## config.mk

```make
export PLATFORM = ihp-sg13g2
export DESIGN_NAME = cfg_bank_spi
export DESIGN_NICKNAME = d
export VERILOG_FILES = /design/src/rtl/cfg_bank_spi.sv
export SDC_FILE = /design/constraint.sdc
export NUM_CORES = 1
export LEC_CHECK = 0
export ABC_AREA = 1
export BUFFER_PORTS_ARGS = -buffer_cell sg13g2_buf_2
export CORE_ASPECT_RATIO = 1.4
export CORE_MARGIN = 20
export CORE_UTILIZATION = 35
export CTS_CLUSTER_DIAMETER = 80
export CTS_CLUSTER_SIZE = 6
export DETAILED_ROUTE_END_ITERATION = 8
export GPL_TIMING_DRIVEN = 0
export PLACE_DENSITY = 0.53
export SETUP_SLACK_MARGIN = 0.3
export SYNTH_ARGS = -nofsm -noshare
export SYNTH_HDL_FRONTEND = slang
export SYNTH_SLANG_ARGS = --single-unit
```

## constraint.sdc

```tcl
create_clock -name Clk -period 1.9 [get_ports Clk]
set_input_delay 0.57 -clock Clk [delete_from_list [all_inputs] [get_ports Clk]]
set_output_delay 0.57 -clock Clk [all_outputs]
set_load 0.02 [all_outputs]
```

## src/rtl/cfg_bank_spi.sv

```systemverilog
// Serial configuration bank: deserialises address/data/parity frames and commits
// them atomically to N_REGS trim registers, with error status and a daisy-chain output.
module cfg_bank_spi #(
  parameter int DATA_W    = 14,
  parameter int ADDR_W    = 2,
  parameter int N_REGS    = 3,
  parameter int PARITY_EN = 1
) (
  input  logic                     Clk,
  input  logic                     Resetn,
  input  logic                     Cfg_en,
  input  logic                     Cfg_in,
  output logic [N_REGS*DATA_W-1:0] Cfg_out,
  output logic [N_REGS-1:0]        Upd,
  output logic [1:0]               Err,
  output logic                     Sdo
);

  localparam int FRAME_LEN = ADDR_W + DATA_W + PARITY_EN;
  localparam int CNT_W     = $clog2(FRAME_LEN + 2);

  localparam logic [CNT_W-1:0] CNT_ONE  = CNT_W'(1);
  localparam logic [CNT_W-1:0] CNT_FULL = CNT_W'(FRAME_LEN);
  localparam logic [CNT_W-1:0] CNT_SAT  = CNT_W'(FRAME_LEN + 1);

  localparam logic [1:0] ERR_OK   = 2'd0;
  localparam logic [1:0] ERR_LEN  = 2'd1;
  localparam logic [1:0] ERR_PAR  = 2'd2;
  localparam logic [1:0] ERR_ADDR = 2'd3;

  typedef enum logic {IDLE, SHIFT} state_t;

  state_t               state_q, state_d;
  logic [FRAME_LEN-1:0] sr_q;
  logic [CNT_W-1:0]     cnt_q, cnt_d;
  logic                 shift_en;
  logic                 frame_end;
  logic                 commit;
  logic [1:0]           err_d;
  logic [ADDR_W-1:0]    frame_addr;
  logic [DATA_W-1:0]    frame_data;

  // An even number of ones across the whole frame means the odd-parity bit is wrong.
  function automatic logic parity_bad(input logic [FRAME_LEN-1:0] f);
    return (PARITY_EN != 0) && !(^f);
  endfunction

  assign frame_addr = sr_q[FRAME_LEN-1 -: ADDR_W];
  assign frame_data = sr_q[DATA_W+PARITY_EN-1 : PARITY_EN];

  always_comb begin
    state_d   = state_q;
    cnt_d     = cnt_q;
    shift_en  = 1'b0;
    frame_end = 1'b0;
    case (state_q)
      IDLE: begin
        if (Cfg_en) begin
          shift_en = 1'b1;
          cnt_d    = CNT_ONE;
          state_d  = SHIFT;
        end
      end
      SHIFT: begin
        if (Cfg_en) begin
          shift_en = 1'b1;
          cnt_d    = (cnt_q == CNT_SAT) ? cnt_q : cnt_q + 1'b1;
        end else begin
          frame_end = 1'b1;
          cnt_d     = '0;
          state_d   = IDLE;
        end
      end
      default: state_d = IDLE;
    endcase
  end

  // Frame qualification, highest-priority error wins.
  always_comb begin
    err_d  = ERR_OK;
    commit = 1'b0;
    if (cnt_q != CNT_FULL) begin
      err_d = ERR_LEN;
    end else if (parity_bad(sr_q)) begin
      err_d = ERR_PAR;
    end else if (int'(frame_addr) >= N_REGS) begin
      err_d = ERR_ADDR;
    end else begin
      commit = frame_end;
    end
  end

  always_ff @(posedge Clk or negedge Resetn) begin
    if (!Resetn) begin
      state_q <= IDLE;
      cnt_q   <= '0;
      sr_q    <= '0;
      Sdo     <= 1'b0;
      Err     <= ERR_OK;
      Upd     <= '0;
      Cfg_out <= '0;
    end else begin
      state_q <= state_d;
      cnt_q   <= cnt_d;
      Upd     <= '0;
      if (shift_en) begin
        sr_q <= {sr_q[FRAME_LEN-2:0], Cfg_in};
        Sdo  <= sr_q[FRAME_LEN-1];
      end
      if (frame_end) begin
        Err <= err_d;
        if (commit) begin
          for (int r = 0; r < N_REGS; r++) begin
            if (frame_addr == ADDR_W'(r)) begin
              Cfg_out[r*DATA_W +: DATA_W] <= frame_data;
              Upd[r]                      <= 1'b1;
            end
          end
        end
      end
    end
  end

endmodule

```

# [Word-level counts from Yosys, hierarchy flattened]
# Cells that the tools add are included.
# W data, S select, Z words.
[totals] reg_bits=71 latch_bits=0 ramBits=0 rom_bits=0 inputBits=4 out_inout_bits=48 wordCells=42 memories=0
[classes] n_addsub=1 multipliers=0 n_div=0 n_lt_le_gt_ge=1 eq_ne=6 n_shift=0 mux=18 n_bitwise=1 reduce_logical=6
[ops] operator="$reduce_xor A17 Y1" n=1
[ops] operator="$mux W5" n=3
[ops] operator="$pmux W5 S2" n=1
[ops] operator="$mux W1" n=9
[ops] operator="$reduce_and A3 Y1" n=3
[ops] operator="$mux W2" n=3
[ops] operator="$mux W3" n=2
[ops] operator="$add A5 B1 Y5 const B" n=1
[ops] operator="$eq A5 B5 Y1 const B" n=1
[ops] operator="$ne A5 B5 Y1 const B" n=1
[ops] operator="$ne A3 B3 Y1 const B" n=1
[ops] operator="$eq A2 B1 Y1 const B" n=1
[ops] operator="$eq A2 B2 Y1 const B" n=1
[ops] operator="$ge A2 B2 Y1 const B" n=1
[ops] operator="$logic_not A2 Y1" n=1
[ops] operator="$ne A2 B2 Y1 const B" n=1
[ops] operator="$reduce_and A2 Y1" n=1
[ops] operator="$not A1 Y1" n=1

# [Depth between registers and ports, before layout]
# Gate-level depths: netlist of run 1.
[logic_depth] ltp_word=7 mapped_depth=16 mapped_depth_nobuf=14

# [Worst setup path after synthesis of run 1]
# No wires, ideal clock.
[synth_timing] path_kind="in2reg" startpoint="in Cfg_en" endpoint="reg Cfg_out[26]" setup_time_ps=120 arrival_ps=1383 required_time_ps=1780 setup_slack_ps=396 path_stages=8 path_cell_list="nor2_1 inv_1 nor3_1 buf_8 nand4_1 buf_4 nand2_1 nand2_1"
[synth_between] elab_chain_cells=6
[synth_rtl] item="start: declaration" line="11" source="input logic Cfg_en,"
[synth_rtl] item="$mux W1 (*)" line="65" source="if (Cfg_en) begin"
[synth_rtl] item="$mux W1 (*)" line="56" source="case (state_q)"
[synth_rtl] item="$mux W1" line="86" source="end else if (int'(frame_addr) >= N_REGS) begin"
[synth_rtl] item="$mux W1" line="84" source="end else if (parity_bad(sr_q)) begin"
[synth_rtl] item="$mux W1" line="82" source="if (cnt_q != CNT_FULL) begin"
[synth_rtl] item="$reduce_and A3 Y1 (no source line) (*)"
[synth_rtl] item="end signal: indexed assignment" line="115" source="Cfg_out[r*DATA_W +: DATA_W] <= frame_data;"
[synth_rtl] item="end: declaration" line="13" source="output logic [N_REGS*DATA_W-1:0] Cfg_out,"
# Every way passes the cells marked *; elsewhere a longest branch is shown, timed or not.
# A chain may end at the register's enable or synchronous reset.

# [Final worst setup path of run 1]
[layout_timing] startpoint="in Cfg_en" endpoint="reg Cfg_out[7]"
# Same word-level chain as after synthesis.

==> metrics.cfg, run 1 <==
[drt]
drc_errors=0
routed_wl_um=12950
dr.pass1.iters=4
drtAntennaViolNets=0
via_per_inst=6.036
drt_iter0_markers=213
via_count=2843
wl_per_cell_um=27.49

[status]
status=finished, violations left
violations=max-fanout violations

[worst_setup_path]
path_cells=buf_2 -> nor2_1 -> inv_1 -> nor3_2 -> buf_8 -> buf_2 -> nand4_1 -> buf_2 -> buf_2 -> buf_2 -> nand2_1 -> nand2_1
path_buf_inv=7
cp_common_cell=buf_2
required_ns=2.07
r2r_cells=14
worstReg2RegStart=sr_q[13]$_DFFE_PN0P_
cp-start-kind=input port
cp_top_family=buffers and inverters
rrSetupSlack_ns=0.38
cp_max_fo=8
crit_arrival_ns=1.71
end_kind=flip-flop
cpPeakStageDelay_ns=0.14
path_class=input port to flip-flop
reg2reg_to=Cfg_out[35]$_DFFE_PN0P_
cpMaxStageDelayCell=nand4_1

[die]
die_area_um2=29180
placementRows=40
core_um2=16620
die_w_um=150.2
die_h_um=194.3
io_pins=52
start_util_pct=35.81
nWellTaps=0

[run]
maxCapViolCount=0

[finish]
nets=468
drive_above_1_share_pct=23.35
syn_to_final_growth_pct=27.90
ff_latch_area_um2=3502
antennaDiodeCount=0
multi_input_area_um2=1980
fillers=1009
postLayoutCoreUtil_pct=45.80

[placement]
pre_cts_slack_ns=-0.2370
numPortBuffers=51
place_congestion=0.4855
place_hpwl_um=9796

[timing]
tightest_slew_ns=0.2425
fin_crit_ns=1.534
fin_crit_sh_pct=80.72
finClkSkew_ns=0.007053
fanout_violations=1
setup_viol=0
slew_violations=0
fmax_ghz=0.6520
worst_slack_ns=0.3664
slew_headroom_pct=90.33
rsz0062_at_grt=no
hold_violations=0

[synthesis]
yosysSeqAreaShare_pct=58.45
synth.largest_area_cell=dfrbpq_1
synth_cells=349
syn-cell-area_um2=5951
yosys_warnings=1
yosysUniqueCellTypes=21
synth_top_area_share_pct=58.45
synth.net_count=353
syn_area_per_cell_um2=17.05
synthTopCellsByArea=dfrbpq_1, nand2_1, nand4_1
synth-seq-cells=71

[grt]
grt_max_degree=17
antenna_found_initial=0
grt.overflow.total=0
track_usage_pct=6.370
grt_pass1_vias=2903
grt_pass1_wl_um=19860

[clocking]
clk_latency_ns=0.29
clock_path_buffers=2
cts_buffers=17
root_buffer=buf_8
cts_tree=built
htreeDepth=4
path_clk_slew_ns=0.03
cts.sinks=71

[hold_path]
min_to=Cfg_out[11]$_DFFE_PN0P_
hp-class=flip-flop to flip-flop
hp-start=Cfg_out[11]$_DFFE_PN0P_
hold_depth=2

[power_and_ir_drop]
leakage_nw=611.0
power.density_nw_per_um2=642.1
irDropWorstVdd_mv=8.372

[timing repair]
action	CTS	global route
setup buffers	4	10
hold buffers	0	0
endpoints found under the setup margin	39	38
cloned	0	0
gates resized for setup	11	14
pin swaps	2	3
[stage by stage]
step / power, mW / std cells / setup TNS [ns] / hold slack (ns) / cell area, µm²
6_report: 4.887 / 471 / 0 / 0.2887 / 7611
5_1_grt: 5.063 / 471 / 0 / 0.2997 / 7611
4_1_cts: 4.858 / 461 / 0 / 0.2931 / 7510
3_5_place_dp: 2.988 / 431 / -4.587 / 0.2835 / 6639
3_3_place_gp: 2.918 / 400 / 0 / 0.2837 / 6414
2_1_floorplan: 2.737 / 349 / 0 / 0.2770 / 5951
[worst max-delay path by stage]
stage | end | start | cells after the start
global placement | Cfg_out[24]$_DFFE_PN0P_ | Cfg_en | 9
detailed placement | Cfg_out[24]$_DFFE_PN0P_ | Cfg_en | 11
floorplan | Cfg_out[26]$_DFFE_PN0P_ | Cfg_en | 8
finish | Cfg_out[7]$_DFFE_PN0P_ | Cfg_en | 12
CTS | Cfg_out[35]$_DFFE_PN0P_ | sr_q[2]$_DFFE_PN0P_ | 11
global route | Cfg_out[18]$_DFFE_PN0P_ | sr_q[13]$_DFFE_PN0P_ | 16
[sequential cells by signal, summed over array words and instances, names as in the netlist]
register  count
cnt_q         5
state_q       1
Upd           3
Err           2
Cfg_out      42
sr_q         17
Sdo           1
[cell type report]
class / instances / area share (%)
sequential: 71 / 46.01
multi-input combinational: 224 / 26.01
timing repair buffer: 96 / 10.87
clock buffer: 17 / 9.845
buffer: 22 / 4.172
inverter: 32 / 2.455
clock inverter: 9 / 0.6436
[cells in the final DEF (no fill, tap or decap), types with 13 or more instances in the layout]
master    count
o21ai_1      14
buf_2        62
inv_1        40
nand2_1     111
dfrbpq_1     58
nand4_1      46
nor2_1       13
buf_16       16
buf_1        43
dfrbpq_2     13
[layer usage]
| layer | share of wire, % | vias up | wire length (µm) | GRT usage, % |
|---|---|---|---|---|
| Metal4 | 3.7 | 0 | 476 | 0 |
| Metal2 | 53 | 1309 | 6919 | 16.57 |
| Metal3 | 43 | 81 | 5550 | 9.696 |
| Metal1 | - | 1453 | - | - |
| Metal5 | 0 | - | 0 | 0 |
[worst min-delay path: stages, from the launching register on]
cell,delay [ns]
dfrbpq_1,0.17
nand2_1,0.04
nand2_1,0.04
[power by group]
part / switching [mW] / internal [mW] / total (mW)
Combinational: 0.490 / 0.435 / 0.925
Clock: 0.513 / 1.27 / 1.78
Sequential: 0.0702 / 2.11 / 2.18
Total: 1.07 / 3.81 / 4.89
[synth_stat cells]
library cell / count
nand3_1: 6
nor3_1: 5
a22oi_1: 2
o21ai_1: 14
buf_8: 8
dfrbpq_1: 71
mux2_1: 1
xnor2_1: 10
nand2_2: 2
nand4_1: 46
inv_8: 1
buf_4: 3
nand2_1: 111
xor2_1: 1
a21oi_1: 11
inv_1: 31
nand2b_1: 1
buf_2: 1
nor2_1: 13
buf_1: 10
a21oi_2: 1
[kinds of logic after synthesis]
| kind of cell | Yosys count | share of synthesized area [%] |
|---|---|---|
| AOI/OAI and AO/OA | 28 | 4.420 |
| buffers and inverters | 54 | 8.415 |
| muxes | 1 | 0.3049 |
| xor gates and xnor gates | 11 | 2.683 |
| DFF | 71 | 58.45 |
| and+or+nand+nor | 184 | 25.73 |
No activity file was read; power rests on OpenSTA's default activity.
==> inputs of run 2 (changes only) <==
- ABC_AREA: 1 -> 0
- PLACE_DENSITY: 0.53 -> 0.56
- clock period: 1.9 -> 1.2 ns (I/O delays scaled with it)
==> run 2 against run 1 <==
Effect of this change:
- clock skew increased by 0.010 ns
- critical endpoint is now Cfg_out[34]$_DFFE_PN0P_
- combinational power increased by 140%
- critical path type is now flip-flop to flip-flop
- die area decreased by 5.4%
- synthesized cell count decreased by 40%
- core utilization increased by 11 points
- power increased by 80%
- the flow finishes with violations (max-fanout violations, negative setup slack)
- critical path depth decreased by 1
==> metrics.cfg, run 2 <==
[status]
status=finished, violations left
violations=max-fanout violations, negative setup slack

[die]
die_w_um=146.3
nWellTaps=0
die_h_um=188.8
placementRows=38
io_pins=52
start_util_pct=36.32
die_area_um2=27610
core_um2=15240

[worst_setup_path]
end_kind=flip-flop
crit_arrival_ns=1.69
path_buf_inv=5
path_class=flip-flop to flip-flop
cp_top_family=XOR/XNOR gates
cp_max_fo=8
cp-start-kind=flip-flop
path_cells=xnor2_1 -> xnor2_1 -> xnor2_1 -> xnor2_1 -> buf_2 -> buf_1 -> mux2_1 -> buf_8 -> buf_16 -> buf_16 -> mux2_1
worstReg2RegStart=sr_q[0]$_DFFE_PN0P_
r2r_cells=11
cp-endpoint=Cfg_out[34]$_DFFE_PN0P_
cp_num_cells=11
cpPeakStageDelay_ns=0.21
reg2reg_to=Cfg_out[34]$_DFFE_PN0P_
required_ns=1.37
cpMaxStageDelayCell=dfrbpq_1
startpoint=sr_q[0]$_DFFE_PN0P_
rrSetupSlack_ns=-0.31
cp_common_cell=xnor2_1

[timing]
fmax_ghz=0.6602
setup_viol=47
worst_slack_ns=-0.3146
slew_violations=0
fin_crit_ns=1.515
rsz0062_at_grt=yes
tightest_slew_ns=0.2362
fanout_violations=1
finClkSkew_ns=0.01706
slew_headroom_pct=90.58
fin_crit_sh_pct=126.2
hold_violations=0

[run]
maxCapViolCount=0

[finish]
ff_latch_area_um2=3585
multi_input_area_um2=1825
drive_above_1_share_pct=42.45
fillers=757
final_cell_mix=buf_1, mux2_1, dfrbpq_2
top_register=Cfg_out
syn_to_final_growth_pct=57.48
largest_reg_flops=42
nets=377
final_common_cell=buf_1
antennaDiodeCount=0
top_regs=Cfg_out (42), sr_q (17), cnt_q (5)

[drt]
metal3_length_um=4005
wl_metal4_um=28
routed_wl_um=10640
drt-metal2-wl_um=6606
drc_errors=0
drtAntennaViolNets=0
dr.pass1.iters=3
via_per_inst=5.271
via_count=2024
wl_per_cell_um=27.71
drt_iter0_markers=66

[synthesis]
syn_area_per_cell_um2=26.23
synth_top_area_share_pct=62.85
synth-seq-cells=71
synth_common_cells=dfrbpq_1, mux2_1, nand2_1
synthFlopType=dfrbpq_1
yosysMostFrequentCell=dfrbpq_1
yosysSeqAreaShare_pct=62.85
yosys_warnings=1
syn-cell-area_um2=5534
synth.net_count=215
yosysUniqueCellTypes=21
synthTopCellsByArea=dfrbpq_1, mux2_1, xnor2_1
synth_cells=211
synth.largest_area_cell=dfrbpq_1

[clocking]
clk_latency_ns=0.30
path_clk_slew_ns=0.03
clock_path_buffers=2
cts_buffers=17
cts.sinks=71
cts_tree=built
htreeDepth=4
root_buffer=buf_8
cts_hold_buffers=0

[grt]
grt_pass1_vias=2231
track_usage_pct=5.460
grt.overflow.total=0
grt_pass1_wl_um=16010
antenna_found_initial=0
grt_max_degree=17

[power_and_ir_drop]
irDropWorstVdd_mv=6.027
power.density_nw_per_um2=1012
power_mw=8.816
leakage_nw=510.7

[placement]
pre_cts_slack_ns=-0.8328
place_congestion=0.4935
numPortBuffers=51
place_hpwl_um=6917

[hold_path]
hp-class=input port to flip-flop

run 2: cells by family (layout without fill, tap and decap cells):
kind of cell / after synthesis / in the layout / synth area share [%]
AND/OR/NAND/NOR: 36 / 36 / 5.934
AO/OA/AOI/OAI: 10 / 10 / 1.803
buffers and inverters: 13 / 186 / 4.164
XOR/XNOR: 20 / 20 / 5.246
multiplexers: 61 / 61 / 20.00
flip-flops: 71 / 71 / 62.85
run 2: how the worst min path moves through the flow:
stage,start,to,slack [ns],depth (start not counted)
after global placement,Err[0]$_DFFE_PN0P_,Err[0]$_DFFE_PN0P_,0.29,2
after CTS,Cfg_en,state_q$_DFF_PN0_,0.18,1
final,Cfg_en,state_q$_DFF_PN0_,0.18,1
after floorplan,state_q$_DFF_PN0_,cnt_q[0]$_DFFE_PN0P_,0.29,1
after detailed placement,Err[0]$_DFFE_PN0P_,Err[0]$_DFFE_PN0P_,0.30,2
after global routing,Cfg_en,state_q$_DFF_PN0_,0.13,1
run 2: through the flow:
stage          utilization [%]  cells  hold slack [ns]  setup TNS [ns]  cell area, µm²
2_1_floorplan                -    211           0.2866          -10.38            5587
3_3_place_gp             39.70    262           0.2942          -40.49            6049
3_5_place_dp             40.46    278           0.3019          -29.76            6165
4_1_cts                  55.30    359           0.1812          -12.61            8426
5_1_grt                  57.19    384           0.1319          -18.37            8715
6_report                 57.19    384           0.1784          -13.91            8715
run 2: report_power, final:
| part | switching [mW] | total [mW] | internal (mW) |
|---|---|---|---|
| clock network | 0.830 | 2.88 | 2.05 |
| registers | 0.194 | 3.74 | 3.55 |
| logic | 0.964 | 2.19 | 1.23 |
| total | 1.99 | 8.82 | 6.83 |
run 2: area by class of cell:
type | instances | area share [%]
Clock inverter | 9 | 0.5621
Multi-Input combinational cell | 127 | 20.95
Sequential cell | 71 | 41.14
Timing Repair Buffer | 143 | 25.11
Inverter | 4 | 0.2498
Clock buffer | 21 | 8.932
Buffer | 9 | 3.061
run 2: timing repair:
item                                    in CTS  in global routing
endpoints found under the setup margin     137                122
gates resized for setup                    127                 16
pin swaps                                    7                  9
setup buffers                               51                 25
run 2: routing by layer:
metal,global-route usage (%),vias to the layer above,part of all wire (%)
Metal5,0,-,0
Metal2,15.22,897,62
Metal4,0,0,0.26
Metal1,-,1121,-
Metal3,7.548,6,38
